This design was run with modified .lib files in place of the original ASAP7 PDK's. Gate delays, capacitances and power were changed (see the excerpt below), so these are not the results of the original ASAP7. The PDK's .lef, .gds and wire RC files are unchanged.

===== config.mk =====
export PLATFORM = asap7
export DESIGN_NAME = fifo_param_flowctl
export DESIGN_NICKNAME = d
export VERILOG_FILES = /design/src/rtl/fifo_param_flowctl.sv
export SDC_FILE = /design/constraint.sdc
export NUM_CORES = 1
export LEC_CHECK = 0
export ABC_AREA = 0
export BC_NLDM_LIB_FILES = /design/modified/asap7sc7p5t_AO_RVT_FF_nldm_211120.lib /design/modified/asap7sc7p5t_INVBUF_RVT_FF_nldm_220122.lib /design/modified/asap7sc7p5t_OA_RVT_FF_nldm_211120.lib /design/modified/asap7sc7p5t_SIMPLE_RVT_FF_nldm_211120.lib /design/modified/asap7sc7p5t_SEQ_RVT_FF_nldm_220123.lib
export CORE_ASPECT_RATIO = 1.5
export CORE_MARGIN = 2.5
export CORE_UTILIZATION = 24
export CORNER = BC
export CTS_CLUSTER_DIAMETER = 40
export DETAILED_ROUTE_END_ITERATION = 10
export DONT_BUFFER_PORTS = 1
export PLACE_DENSITY = 0.39
export SLEW_MARGIN = 30
export SYNTH_ARGS = -nofsm -noshare
export SYNTH_HDL_FRONTEND = slang
export SYNTH_SLANG_ARGS = --single-unit
export TNS_END_PERCENT = 50

===== constraint.sdc =====
# times in ps, capacitances in fF
create_clock -name clk -period 351 [get_ports clk]
set_input_delay 35.1 -clock clk [delete_from_list [all_inputs] [get_ports clk]]
set_output_delay 35.1 -clock clk [all_outputs]
set_load 5 [all_outputs]

===== src/rtl/fifo_param_flowctl.sv =====
// Parameterised synchronous FIFO with registered pop data, programmable almost-full/empty
// thresholds, hysteresis pause output and sticky overflow/underflow flags.
module fifo_param_flowctl #(
    parameter int DATA_SIZE = 10,
    parameter int DEPTH     = 8,
    localparam int CNT_W    = $clog2(DEPTH + 1)
) (
    input  logic                 clk,
    input  logic                 reset,
    input  logic                 write,
    input  logic [DATA_SIZE-1:0] data_in_push,
    input  logic                 read,
    input  logic [CNT_W-1:0]     af_thresh,
    input  logic [CNT_W-1:0]     ae_thresh,
    input  logic [CNT_W-1:0]     pause_hi,
    input  logic [CNT_W-1:0]     pause_lo,
    input  logic                 err_clr,
    output logic [DATA_SIZE-1:0] data_out_pop,
    output logic                 pop_valid,
    output logic [CNT_W-1:0]     data_count,
    output logic                 fifo_empty,
    output logic                 Fifo_full,
    output logic                 almost_empty,
    output logic                 almost_full,
    output logic                 fifo_pause,
    output logic                 err_overflow,
    output logic                 err_underflow,
    output logic                 fifo_error
);

    localparam int PTR_W = $clog2(DEPTH);

    logic [DATA_SIZE-1:0] mem [DEPTH];

    logic [PTR_W-1:0]     wr_ptr_reg, wr_ptr_next;
    logic [PTR_W-1:0]     rd_ptr_reg, rd_ptr_next;
    logic [CNT_W-1:0]     count_reg, count_next;
    logic [DATA_SIZE-1:0] data_out_reg;
    logic                 pop_valid_reg;
    logic                 pause_reg, pause_next;
    logic                 ovf_reg, udf_reg;

    logic push_ok;
    logic pop_ok;
    logic empty_w;
    logic full_w;

    assign empty_w = (count_reg == '0);
    assign full_w  = (count_reg == CNT_W'(DEPTH));

    // A full FIFO still accepts a push when a pop frees the slot on the same edge.
    assign push_ok = write & (~full_w | read);
    assign pop_ok  = read & ~empty_w;

    // Depth need not be a power of two, so pointers wrap by explicit compare.
    assign wr_ptr_next = (wr_ptr_reg == PTR_W'(DEPTH - 1)) ? '0 : wr_ptr_reg + PTR_W'(1);
    assign rd_ptr_next = (rd_ptr_reg == PTR_W'(DEPTH - 1)) ? '0 : rd_ptr_reg + PTR_W'(1);

    always_comb begin
        count_next = count_reg;
        case ({push_ok, pop_ok})
            2'b10:   count_next = count_reg + CNT_W'(1);
            2'b01:   count_next = count_reg - CNT_W'(1);
            default: count_next = count_reg;
        endcase
    end

    always_comb begin
        pause_next = pause_reg;
        if (count_next >= pause_hi) begin
            pause_next = 1'b1;
        end else if (count_next <= pause_lo) begin
            pause_next = 1'b0;
        end
    end

    // Storage has no reset; only valid words between the pointers are ever read.
    always_ff @(posedge clk) begin
        if (!reset && push_ok) begin
            mem[wr_ptr_reg] <= data_in_push;
        end
    end

    always_ff @(posedge clk) begin
        if (reset) begin
            wr_ptr_reg    <= '0;
            rd_ptr_reg    <= '0;
            count_reg     <= '0;
            data_out_reg  <= '0;
            pop_valid_reg <= 1'b0;
            pause_reg     <= 1'b0;
            ovf_reg       <= 1'b0;
            udf_reg       <= 1'b0;
        end else begin
            count_reg     <= count_next;
            pause_reg     <= pause_next;
            pop_valid_reg <= pop_ok;
            if (push_ok) begin
                wr_ptr_reg <= wr_ptr_next;
            end
            if (pop_ok) begin
                rd_ptr_reg   <= rd_ptr_next;
                data_out_reg <= mem[rd_ptr_reg];
            end
            // A new error in the same cycle as err_clr keeps the flag set.
            if (write && !push_ok) begin
                ovf_reg <= 1'b1;
            end else if (err_clr) begin
                ovf_reg <= 1'b0;
            end
            if (read && empty_w) begin
                udf_reg <= 1'b1;
            end else if (err_clr) begin
                udf_reg <= 1'b0;
            end
        end
    end

    assign data_out_pop  = data_out_reg;
    assign pop_valid     = pop_valid_reg;
    assign data_count    = count_reg;
    assign fifo_empty    = empty_w;
    assign Fifo_full     = full_w;
    assign almost_empty  = ~empty_w && (count_reg <= ae_thresh);
    assign almost_full   = (count_reg >= af_thresh);
    assign fifo_pause    = pause_reg;
    assign err_overflow  = ovf_reg;
    assign err_underflow = udf_reg;
    assign fifo_error    = ovf_reg | udf_reg;

endmodule

===== asap7_excerpts/config.mk =====
# From asap7/config.mk (excerpt)
# The design's config.mk overrides what is set with ?=.
export DONT_USE_CELLS          = *x1p*_ASAP7* *xp*_ASAP7*
export DONT_USE_CELLS          += SDF* ICG*
export IO_PLACER_H             ?= M4
export IO_PLACER_V             ?= M5
export MIN_ROUTING_LAYER       ?= M2
export MIN_CLK_ROUTING_LAYER   ?= M4
export MAX_ROUTING_LAYER       ?= M7

===== asap7_excerpts/tech.lef =====
# From asap7/lef/asap7_tech_1x_201209.lef (excerpt)
LAYER M2
  TYPE ROUTING ;
  DIRECTION HORIZONTAL ;
  WIDTH 0.018 ;
  PITCH 0.045 0.036 ;
END M2
LAYER M3
  TYPE ROUTING ;
  DIRECTION VERTICAL ;
  PITCH 0.036 ;
  WIDTH 0.018 ;
END M3
LAYER M4
  TYPE ROUTING ;
  DIRECTION HORIZONTAL ;
  PITCH 0.048 ;
  WIDTH 0.024 ;
END M4
LAYER M5
  TYPE ROUTING ;
  DIRECTION VERTICAL ;
  PITCH 0.048 ;
  WIDTH 0.024 ;
END M5
LAYER M6
  TYPE ROUTING ;
  DIRECTION HORIZONTAL ;
  PITCH 0.064 ;
  WIDTH 0.032 ;
END M6
LAYER M7
  TYPE ROUTING ;
  DIRECTION VERTICAL ;
  PITCH 0.064 ;
  WIDTH 0.032 ;
  TYPE ROUTING ;
  DIRECTION VERTICAL ;
END M7
# From asap7/lef/asap7sc7p5t_28_R_1x_220121a.lef (excerpt)
SITE asap7sc7p5t
  CLASS CORE ;
  SIZE 0.054 BY 0.270 ;
END asap7sc7p5t

===== asap7_excerpts/setRC.tcl =====
# From asap7/setRC.tcl (excerpt)
# kohm/um and fF/um, for estimates until the routed wires are extracted.
set_layer_rc -layer M2 -resistance 4.62311E-02 -capacitance 1.84542E-01
set_layer_rc -layer M3 -resistance 3.63251E-02 -capacitance 1.53955E-01
set_layer_rc -layer M4 -resistance 2.03083E-02 -capacitance 1.89434E-01
set_layer_rc -layer M5 -resistance 1.93005E-02 -capacitance 1.71593E-01
set_layer_rc -layer M6 -resistance 1.18619E-02 -capacitance 1.76146E-01
set_layer_rc -layer M7 -resistance 1.25311E-02 -capacitance 1.47030E-01
set_wire_rc -signal -resistance 3.23151E-02 -capacitance 1.73323E-01
set_wire_rc -clock -resistance 5.13971E-02 -capacitance 1.44549E-01

===== asap7_excerpts/modified/cells.lib =====
/* modified .lib (not the original values) */
/* An excerpt, not the whole library; the values are the modified ones that the flow read. It holds,
   for a selection of cell families, the type with the most instances after synthesis. It also
   covers part of the worst setup path after synthesis. Some of that path's arcs have their delay
   table, with only the index points near the path's slews and loads. Of an arc's conditions, only
   those that set its delay on the path are kept. Further tables are examples, with their first few
   index points only. Units and nominal conditions, the same in each file, are given once.
   Everything else is left out. */
/* /design/modified/asap7sc7p5t_AO_RVT_FF_nldm_211120.lib (modified) */
library (asap7sc7p5t_AO_RVT_FF_nldm_211120) {
  delay_model : table_lookup;
  capacitive_load_unit (1,ff);
  leakage_power_unit : "1pW";
  time_unit : "1ps";
  voltage_unit : "1V";
  nom_voltage : 0.77;
  lu_table_template (delay_template_7x7_x1) {
    variable_1 : input_net_transition;
    variable_2 : total_output_net_capacitance;
  }
  power_lut_template (power_template_7x7_x1) {
    variable_1 : input_transition_time;
    variable_2 : total_output_net_capacitance;
  }
  cell (AO21x1_ASAP7_75t_R) {
    area : 0.08748;
    leakage_power () {
      value : 127.944;
    }
    pin (Y) {
      direction : output;
      function : "(A1 * A2) + (B)";
      internal_power () {
        related_pin : "B";
        when : "(!A1 * !A2)";
        rise_power (power_template_7x7_x1) {
          index_1 ("5, 10, 20");
          index_2 ("0.72, 1.44, 2.88");
          values ( \
            "0.170651, 0.17868, 0.185642", \
            "0.162457, 0.169063, 0.17627", \
            "0.15766, 0.163648, 0.171258" \
          );
        }
      }
    }
    pin (A1) {
      direction : input;
      capacitance : 0.564207;
    }
    pin (A2) {
      direction : input;
      capacitance : 0.577097;
    }
    pin (B) {
      direction : input;
      capacitance : 0.577361;
    }
  }
  cell (AO32x1_ASAP7_75t_R) {
    area : 0.11664;
    pin (Y) {
      direction : output;
      function : "(A1 * A2 * A3) + (B1 * B2)";
      timing () {
        related_pin : "A3";
        timing_sense : positive_unate;
        timing_type : combinational;
        when : "(A1 * A2 * B1 * !B2)";
        cell_fall (delay_template_7x7_x1) {
          index_1 ("5, 10, 20, 40");
          index_2 ("0.72, 1.44");
          values ( \
            "21.59, 24.0357", \
            "22.7559, 25.207", \
            "25.1414, 27.5932", \
            "29.2775, 31.7427" \
          );
        }
      }
    }
    pin (A1) {
      direction : input;
      capacitance : 0.505899;
    }
    pin (A2) {
      direction : input;
      capacitance : 0.427461;
    }
    pin (A3) {
      direction : input;
      capacitance : 0.470878;
    }
    pin (B1) {
      direction : input;
      capacitance : 0.442177;
    }
    pin (B2) {
      direction : input;
      capacitance : 0.403211;
    }
  }
}
/* /design/modified/asap7sc7p5t_INVBUF_RVT_FF_nldm_220122.lib (modified) */
library (asap7sc7p5t_INVBUF_RVT_FF_nldm_211120) {
  lu_table_template (delay_template_7x7_x1) {
    variable_1 : input_net_transition;
    variable_2 : total_output_net_capacitance;
  }
  cell (BUFx2_ASAP7_75t_R) {
    area : 0.0729;
    leakage_power () {
      value : 89.588;
    }
    pin (Y) {
      direction : output;
      function : "A";
      timing () {
        related_pin : "A";
        timing_sense : positive_unate;
        timing_type : combinational;
        cell_fall (delay_template_7x7_x1) {
          index_1 ("20, 40");
          index_2 ("2.88, 5.76, 11.52");
          values ( \
            "19.5642, 23.2016, 29.8234", \
            "24.2528, 28.0141, 34.7229" \
          );
        }
      }
    }
    pin (A) {
      direction : input;
      capacitance : 0.577042;
    }
  }
  cell (INVx1_ASAP7_75t_R) {
    area : 0.04374;
    leakage_power () {
      value : 35.5517;
    }
    pin (Y) {
      direction : output;
      function : "!A";
      timing () {
        related_pin : "A";
        timing_sense : negative_unate;
        timing_type : combinational;
        cell_fall (delay_template_7x7_x1) {
          index_1 ("40, 80");
          index_2 ("1.44, 2.88");
          values ( \
            "13.0167, 18.6943", \
            "16.525, 24.021" \
          );
        }
      }
    }
    pin (A) {
      direction : input;
      capacitance : 0.64953;
    }
  }
}
/* /design/modified/asap7sc7p5t_OA_RVT_FF_nldm_211120.lib (modified) */
library (asap7sc7p5t_OA_RVT_FF_nldm_211120) {
  lu_table_template (delay_template_7x7_x1) {
    variable_1 : input_net_transition;
    variable_2 : total_output_net_capacitance;
  }
  power_lut_template (power_template_7x7_x1) {
    variable_1 : input_transition_time;
    variable_2 : total_output_net_capacitance;
  }
  cell (OA211x2_ASAP7_75t_R) {
    area : 0.11664;
    leakage_power () {
      value : 195.569;
    }
    pin (Y) {
      direction : output;
      function : "(A1 * B * C) + (A2 * B * C)";
      timing () {
        related_pin : "C";
        timing_sense : positive_unate;
        timing_type : combinational;
        when : "(A1 * A2 * B)";
        cell_fall (delay_template_7x7_x1) {
          index_1 ("10, 20");
          index_2 ("1.44, 2.88");
          values ( \
            "41.5724, 45.803", \
            "46.3294, 50.5672" \
          );
        }
      }
      internal_power () {
        related_pin : "C";
        when : "(!A1 * A2 * B)";
        rise_power (power_template_7x7_x1) {
          index_1 ("5, 10");
          index_2 ("1.44, 2.88");
          values ( \
            "0.341038, 0.349954", \
            "0.337875, 0.346489" \
          );
        }
      }
    }
    pin (A1) {
      direction : input;
      capacitance : 0.481638;
    }
    pin (A2) {
      direction : input;
      capacitance : 0.507673;
    }
    pin (B) {
      direction : input;
      capacitance : 0.388945;
    }
    pin (C) {
      direction : input;
      capacitance : 0.398062;
    }
  }
}
/* /design/modified/asap7sc7p5t_SIMPLE_RVT_FF_nldm_211120.lib (modified) */
library (asap7sc7p5t_SIMPLE_RVT_FF_nldm_250407) {
  lu_table_template (delay_template_7x7) {
    variable_1 : input_net_transition;
    variable_2 : total_output_net_capacitance;
  }
  cell (AND2x2_ASAP7_75t_R) {
    area : 0.08748;
    cell_leakage_power : 161.759;
    leakage_power () {
      value : 161.759;
    }
    pin (Y) {
      direction : output;
      function : "(A * B)";
      timing () {
        related_pin : "B";
        timing_sense : positive_unate;
        timing_type : combinational;
        cell_fall (delay_template_7x7) {
          index_1 ("10, 20, 40");
          index_2 ("1.44, 2.88");
          values ( \
            "15.4158, 17.6368", \
            "18.5819, 20.7877", \
            "23.3438, 25.6891" \
          );
        }
      }
    }
    pin (A) {
      direction : input;
      capacitance : 0.627735;
    }
    pin (B) {
      direction : input;
      capacitance : 0.640482;
    }
  }
  cell (FAx1_ASAP7_75t_R) {
    area : 0.20412;
    pin (CON) {
      direction : output;
      function : "(!A * !B) + (!A * !CI) + (!B * !CI)";
      timing () {
        related_pin : "CI";
        timing_sense : negative_unate;
        timing_type : combinational;
        when : "(!A * B)";
        cell_rise (delay_template_7x7) {
          index_1 ("5, 10");
          index_2 ("0.72, 1.44, 2.88, 5.76");
          values ( \
            "16.7088, 21.5227, 30.911, 49.4306", \
            "18.4762, 23.3213, 32.777, 51.3557" \
          );
        }
      }
    }
    pin (SN) {
      direction : output;
      function : "(A * B * !CI) + (A * !B * CI) + (!A * B * CI) + (!A * !B * !CI)";
    }
    pin (A) {
      direction : input;
      capacitance : 2.28847;
    }
    pin (B) {
      direction : input;
      capacitance : 2.51102;
    }
    pin (CI) {
      direction : input;
      capacitance : 1.84944;
    }
  }
  cell (MAJx2_ASAP7_75t_R) {
    area : 0.13122;
    cell_leakage_power : 184.012;
    leakage_power () {
      value : 184.012;
    }
    pin (Y) {
      direction : output;
      function : "(A * B) + (A * C) + (B * C)";
    }
    pin (A) {
      direction : input;
      capacitance : 0.7393;
    }
    pin (B) {
      direction : input;
      capacitance : 1.40078;
    }
    pin (C) {
      direction : input;
      capacitance : 1.20631;
    }
  }
  cell (NAND2x1_ASAP7_75t_R) {
    area : 0.08748;
    cell_leakage_power : 101.502;
    leakage_power () {
      value : 101.502;
    }
    pin (Y) {
      direction : output;
      function : "(!A) + (!B)";
    }
    pin (A) {
      direction : input;
      capacitance : 1.15451;
    }
    pin (B) {
      direction : input;
      capacitance : 1.15619;
    }
  }
  cell (NAND2x2_ASAP7_75t_R) {
    area : 0.1458;
    pin (Y) {
      direction : output;
      function : "(!A) + (!B)";
      timing () {
        related_pin : "B";
        timing_sense : negative_unate;
        timing_type : combinational;
        cell_fall (delay_template_7x7) {
          index_1 ("10, 20");
          index_2 ("2.88, 5.76");
          values ( \
            "6.95959, 9.54014", \
            "8.59163, 11.8865" \
          );
        }
      }
    }
    pin (A) {
      direction : input;
      capacitance : 2.24603;
    }
    pin (B) {
      direction : input;
      capacitance : 2.37728;
    }
  }
  cell (NOR2x1_ASAP7_75t_R) {
    area : 0.08748;
    cell_leakage_power : 84.8649;
    leakage_power () {
      value : 84.8649;
    }
    pin (Y) {
      direction : output;
      function : "(!A * !B)";
      timing () {
        related_pin : "B";
        timing_sense : negative_unate;
        timing_type : combinational;
        cell_fall (delay_template_7x7) {
          index_1 ("10, 20, 40");
          index_2 ("1.44, 2.88");
          values ( \
            "8.70943, 12.076", \
            "10.9694, 14.9859", \
            "13.9362, 19.2071" \
          );
        }
      }
    }
    pin (A) {
      direction : input;
      capacitance : 0.904235;
    }
    pin (B) {
      direction : input;
      capacitance : 0.916478;
    }
  }
  cell (OR3x1_ASAP7_75t_R) {
    area : 0.08748;
    cell_leakage_power : 109.21;
    leakage_power () {
      value : 109.21;
    }
    pin (Y) {
      direction : output;
      function : "(A) + (B) + (C)";
    }
    pin (A) {
      direction : input;
      capacitance : 0.483734;
    }
    pin (B) {
      direction : input;
      capacitance : 0.453758;
    }
    pin (C) {
      direction : input;
      capacitance : 0.478238;
    }
  }
  cell (OR4x1_ASAP7_75t_R) {
    area : 0.10206;
    pin (Y) {
      direction : output;
      function : "(A) + (B) + (C) + (D)";
      timing () {
        related_pin : "B";
        timing_sense : positive_unate;
        timing_type : combinational;
        cell_fall (delay_template_7x7) {
          index_1 ("5, 10, 20, 40, 80");
          index_2 ("0.72, 1.44, 2.88");
          values ( \
            "35.3689, 39.6647, 46.6704", \
            "36.7818, 41.0663, 48.0708", \
            "39.971, 44.2448, 51.2526", \
            "45.7074, 50.1474, 57.2613", \
            "54.7654, 59.2956, 66.5872" \
          );
        }
      }
    }
    pin (A) {
      direction : input;
      capacitance : 0.486128;
    }
    pin (B) {
      direction : input;
      capacitance : 0.454097;
    }
    pin (C) {
      direction : input;
      capacitance : 0.453127;
    }
    pin (D) {
      direction : input;
      capacitance : 0.466528;
    }
  }
  cell (XNOR2x2_ASAP7_75t_R) {
    area : 0.16038;
    cell_leakage_power : 154.365;
    leakage_power () {
      value : 154.365;
    }
    pin (Y) {
      direction : output;
      function : "(A * B) + (!A * !B)";
      timing () {
        related_pin : "A";
        timing_sense : non_unate;
        timing_type : combinational;
        cell_rise (delay_template_7x7) {
          index_1 ("5, 10");
          index_2 ("1.44, 2.88");
          values ( \
            "18.2471, 20.2424", \
            "19.2638, 21.2639" \
          );
        }
      }
    }
    pin (A) {
      direction : input;
      capacitance : 1.03895;
    }
    pin (B) {
      direction : input;
      capacitance : 0.973766;
    }
  }
}
/* /design/modified/asap7sc7p5t_SEQ_RVT_FF_nldm_220123.lib (modified) */
library (asap7sc7p5t_SEQ_RVT_FF_nldm_220123) {
  lu_table_template (delay_template_7x7) {
    variable_1 : input_net_transition;
    variable_2 : total_output_net_capacitance;
  }
  power_lut_template (passive_power_template_7x1) {
    variable_1 : input_transition_time;
  }
  cell (DFFHQNx1_ASAP7_75t_R) {
    area : 0.2916;
    leakage_power () {
      value : 277.284;
    }
    pin (QN) {
      direction : output;
      function : "IQN";
      timing () {
        related_pin : "CLK";
        timing_sense : non_unate;
        timing_type : rising_edge;
        cell_rise (delay_template_7x7) {
          index_1 ("5, 10");
          index_2 ("0.72, 1.44");
          values ( \
            "31.7296, 34.861", \
            "33.2081, 36.3021" \
          );
        }
      }
    }
    pin (CLK) {
      direction : input;
      capacitance : 0.412388;
      internal_power () {
        when : "(!D * !QN)";
        fall_power (passive_power_template_7x1) {
          index_1 ("5, 10, 20");
          values ( \
            "1.00002, 0.991943, 0.984759" \
          );
        }
      }
    }
    pin (D) {
      direction : input;
      capacitance : 0.490866;
    }
    ff (IQN,IQNN) {
      clocked_on : "CLK";
      next_state : "!D";
    }
  }
}

# results with the modified .lib
### The excerpt's cells in the synthesized netlist

Instances and area:

| cell | count | area (um2) |
|---|---|---|
| DFFHQNx1 | 104 | 30.326 |
| INVx1 | 73 | 3.193 |
| AO21x1 | 72 | 6.299 |
| NOR2x1 | 65 | 5.686 |
| NAND2x1 | 61 | 5.336 |
| OA211x2 | 54 | 6.299 |
| BUFx2 | 35 | 2.552 |
| OR3x1 | 26 | 2.274 |
| AND2x2 | 13 | 1.137 |
| XNOR2x2 | 6 | 0.962 |
| MAJx2 | 6 | 0.787 |
| OR4x1 | 6 | 0.612 |
| FAx1 | 1 | 0.204 |
| NAND2x2 | 1 | 0.146 |
| AO32x1 | 1 | 0.117 |
| types not in the excerpt (24) | 73 | 8.223 |
| all cells | 597 | 74.154 |

### Worst setup path after synthesis, arc by arc

Ideal clock, no wire load.

| launch | value |
|---|---|
| path kind | reg2reg |
| clock arrival at the launching flip-flop | 0.0 ps |

Arcs:

| cell | timing arc | edge in and out | slew at the input (ps) | fanout | load capacitance (fF) | cell delay (ps) |
|---|---|---|---|---|---|---|
| DFFHQNx1 | CLK to QN | rise to rise | 0.0 | 1 | 1.33 | 32.9 |
| BUFx6f | A to Y | rise to rise | 15.7 | 10 | 7.60 | 16.2 |
| AND3x2 | B to Y | rise to rise | 10.7 | 4 | 4.03 | 26.2 |
| NAND2x2 | B to Y | rise to fall | 17.9 | 2 | 2.96 | 8.3 |
| INVx4 | A to Y | fall to rise | 10.7 | 4 | 7.06 | 9.8 |
| NOR2x1 | B to Y | rise to fall | 13.2 | 4 | 2.47 | 12.0 |
| BUFx2 | A to Y | fall to fall | 20.1 | 10 | 5.34 | 22.7 |
| AND2x2 | B to Y | fall to fall | 15.8 | 1 | 1.85 | 17.9 |
| FAx1 | CI to CON | fall to rise | 8.7 | 5 | 2.74 | 31.3 |
| INVx1 | A to Y | rise to fall | 62.6 | 3 | 1.71 | 16.3 |
| AND5x1 | D to Y | fall to fall | 21.0 | 1 | 0.45 | 21.0 |
| OR4x1 | B to Y | fall to fall | 5.5 | 5 | 2.34 | 44.2 |
| OR4x1 | B to Y | fall to fall | 26.9 | 1 | 0.39 | 40.0 |
| OA211x2 | C to Y | fall to fall | 12.7 | 1 | 0.47 | 40.0 |
| AO32x1 | A3 to Y | fall to fall | 12.8 | 1 | 0.49 | 22.6 |

| at the end point | value |
|---|---|
| arrival time | 361.3 ps |
| data required time | 343.0 ps |
| setup slack | -18.3 ps |

# results with the modified .lib
==> results.toml <==
[routing]
drc = 0
wire_per_inst_um = 2.462
wl_mm = 1.856
drt_iter0_drc = 80
ant_nets = 0
vias = 4951
routed_via_density = 6.566
drt_first_pass_iters = 4

[synthesis]
ys_top_cells_by_count = "DFFHQNx1, INVx1, AO21x1"
synth_xor_area_share_pct = 1.514
synth_nets = 629
yosys.area_share.simple_pct = 24.28
synth_comb_area_leader = "simple AND/OR/NAND/NOR gates"
synth_area_leader_cell = "DFFHQNx1"
synth.yosys.seq_area_share_pct = 40.90
synth_top_flop_cell = "DFFHQNx1"
synth_top_cell_area_share_pct = 40.90
synth.distinct_cells = 39
syn_inst = 597
synth.most_common_cell = "DFFHQNx1"
synth_fa_ha_area_share_pct = 1.337
ys_top_cells_by_area = "DFFHQNx1, AO21x1, OA211x2"
syn_avg_cell_area_um2 = 0.1242
synth_area_um2 = 74.15
ys_ff_latch = 104
synth-compound-area-share_pct = 23.12
yosys_warnings = 1
async_reset_ff_share_pct = 0

[status]
outcome = "finished clean"

[layout]
num_antenna_cells = 0
area_delta_synth_final_pct = 7.275
final_util_pct = 26.40
final_area_um2 = 79.55
fin_nets = 625
drive_above_1_share_pct = 27.26
largest_reg_flops = 80
regMostFlops = "mem"
fillers = 1352

[power]
leakagePower_nw = 79.44
vdd_drop_max_v = 0.005583
p_per_area_nw_per_um2 = 26020

[floorplan]
start_util_pct = 24.61
design.core.area_um2 = 301.4
die_x_um = 19.35
die_h_um = 26.53
io_pins = 54
std_cell_rows = 78
die-area_um2 = 513.4

[sta]
drv_slew = 0
fin_skew_ps = 3.227
finalCriticalPeriod_ps = 342.4
slew_headroom_pct = 50.39
max_freq_ghz = 2.921
hold_violations = 0
finalWorstSetupSlack_ps = 8.622
setup_tns_ps = 0
layout_worst_path_cycle_share_pct = 97.54
rsz0062_at_grt = "false"
setup_violations = 0
worst_pin_slew_ps = 158.8

[clock_network]
ctsResizeCount = 0
cts_max_path_buffers = 2
cts_num_sinks = 104
clk_pin_slew_worst_paths_ps = 19
cts_root_buf = "BUFx4"
htree_levels = 3
cts_setup_buffers = 0
cts_tree = "done"
clk_latency_ps = 47
cts_buffers = 9
postCtsHoldBufs = 14

[hold_path]
hp-start = "reset"
hold_path_class = "input pin to register"

[place]
pre_cts_slack_ps = 8.588
gp_congestion = 0.5216
portBuffers = 0
place_area_um2 = 76.71
dp_hpwl_mm = 1.246

[setup_path]
critPathCaptureType = "register"
critPathArrivalTime_ps = 388
cp-startpoint = "data_count[2]$_SDFF_PP0_"
path_max_fanout = 5
start_kind = "register"
worstPathRequired_ps = 397
reg2reg_slack_ps = 9
reg2reg_from = "data_count[2]$_SDFF_PP0_"
critPathKind = "register to register"

[grt]
overflow = 0
grt_pass1_wl_mm = 2.700
first_global_vias = 4374
grt_max_degree = 49
track_usage_pct = 4.353

[run]
maxCapViolCount = 0
-- worst paths after layout --
kind,end,cells after the start
setup / recovery,fifo_pause$_SDFFE_PP0P_,12
hold / removal,err_underflow$_SDFFE_PP0P_,3
setup reg to reg,fifo_pause$_SDFFE_PP0P_,12
hold reg to reg,mem[5][2]$_DFFE_PP_,2
-- power by group --
group          internal, mW  total (mW)  switching [mW]
logic                 0.491       0.863           0.371
registers             0.862       0.931          0.0695
clock network         0.146       0.276           0.130
-- logic make-up after synthesis --
| group | after synthesis |
|---|---|
| flip-flops | 104 |
| AO/OA/AOI/OAI | 163 |
| buffers and inverters | 116 |
| XOR/XNOR | 7 |
| AND/OR/NAND/NOR | 200 |
| adder cells (fa/ha/maj) | 7 |
-- cells in the final DEF, fill, tap and decap left out, types with 3 or more instances in the layout --
master,count
AND2x2,13
AND3x1,11
AND4x1,3
AND5x1,3
AO21x1,72
BUFx2,15
BUFx3,12
BUFx4,9
BUFx8,4
DFFHQNx1,103
INVx1,73
MAJx2,6
NAND2x1,61
NOR2x1,64
OA211x2,54
OA21x2,23
OAI21x1,4
OR2x2,7
OR3x1,26
OR4x1,6
XNOR2x2,6
-- worst max-delay path, stage by stage (launching register included) --
cell	delay, ps
DFFHQNx1	41
AND3x4	24
NAND2x2	8
INVx4	11
NOR2x2	8
AND2x2	17
FAx1	36
INVx1	18
AND5x1	22
OR4x1	46
OR4x1	42
OA211x2	41
AO32x1	23
-- metrics by stage --
step           hold slack, ps  power (mW)  cells
2_1_floorplan           31.44       1.753    597
3_3_place_gp            33.22       1.811    724
3_5_place_dp            32.95       1.816    724
4_1_cts                 2.475       2.086    754
5_1_grt                0.8838       2.135    754
6_report                5.031       2.070    754
-- layer usage --
metal | routed length, um | vias to the layer above | track usage, %
M2 | 801 | 2755 | 9.930
M7 | 0 | - | 0
M4 | 157 | 20 | 1.682
M5 | 32 | 0 | 1.109
M1 | - | 1974 | -
M6 | 0 | 0 | 0
M3 | 864 | 202 | 8.445
-- layout make-up --
class	count	area, um2	area share, %
multi-input cells	377	37.43	47.05
inverters	75	3.339	4.197
repair buffers	26	2.070	2.603
clock inverters	2	0.1312	0.1650
well taps	156	4.549	5.718
clock buffers	14	1.691	2.126
flip-flops and latches	104	30.34	38.14
Power figures use the tool's default switching activity.
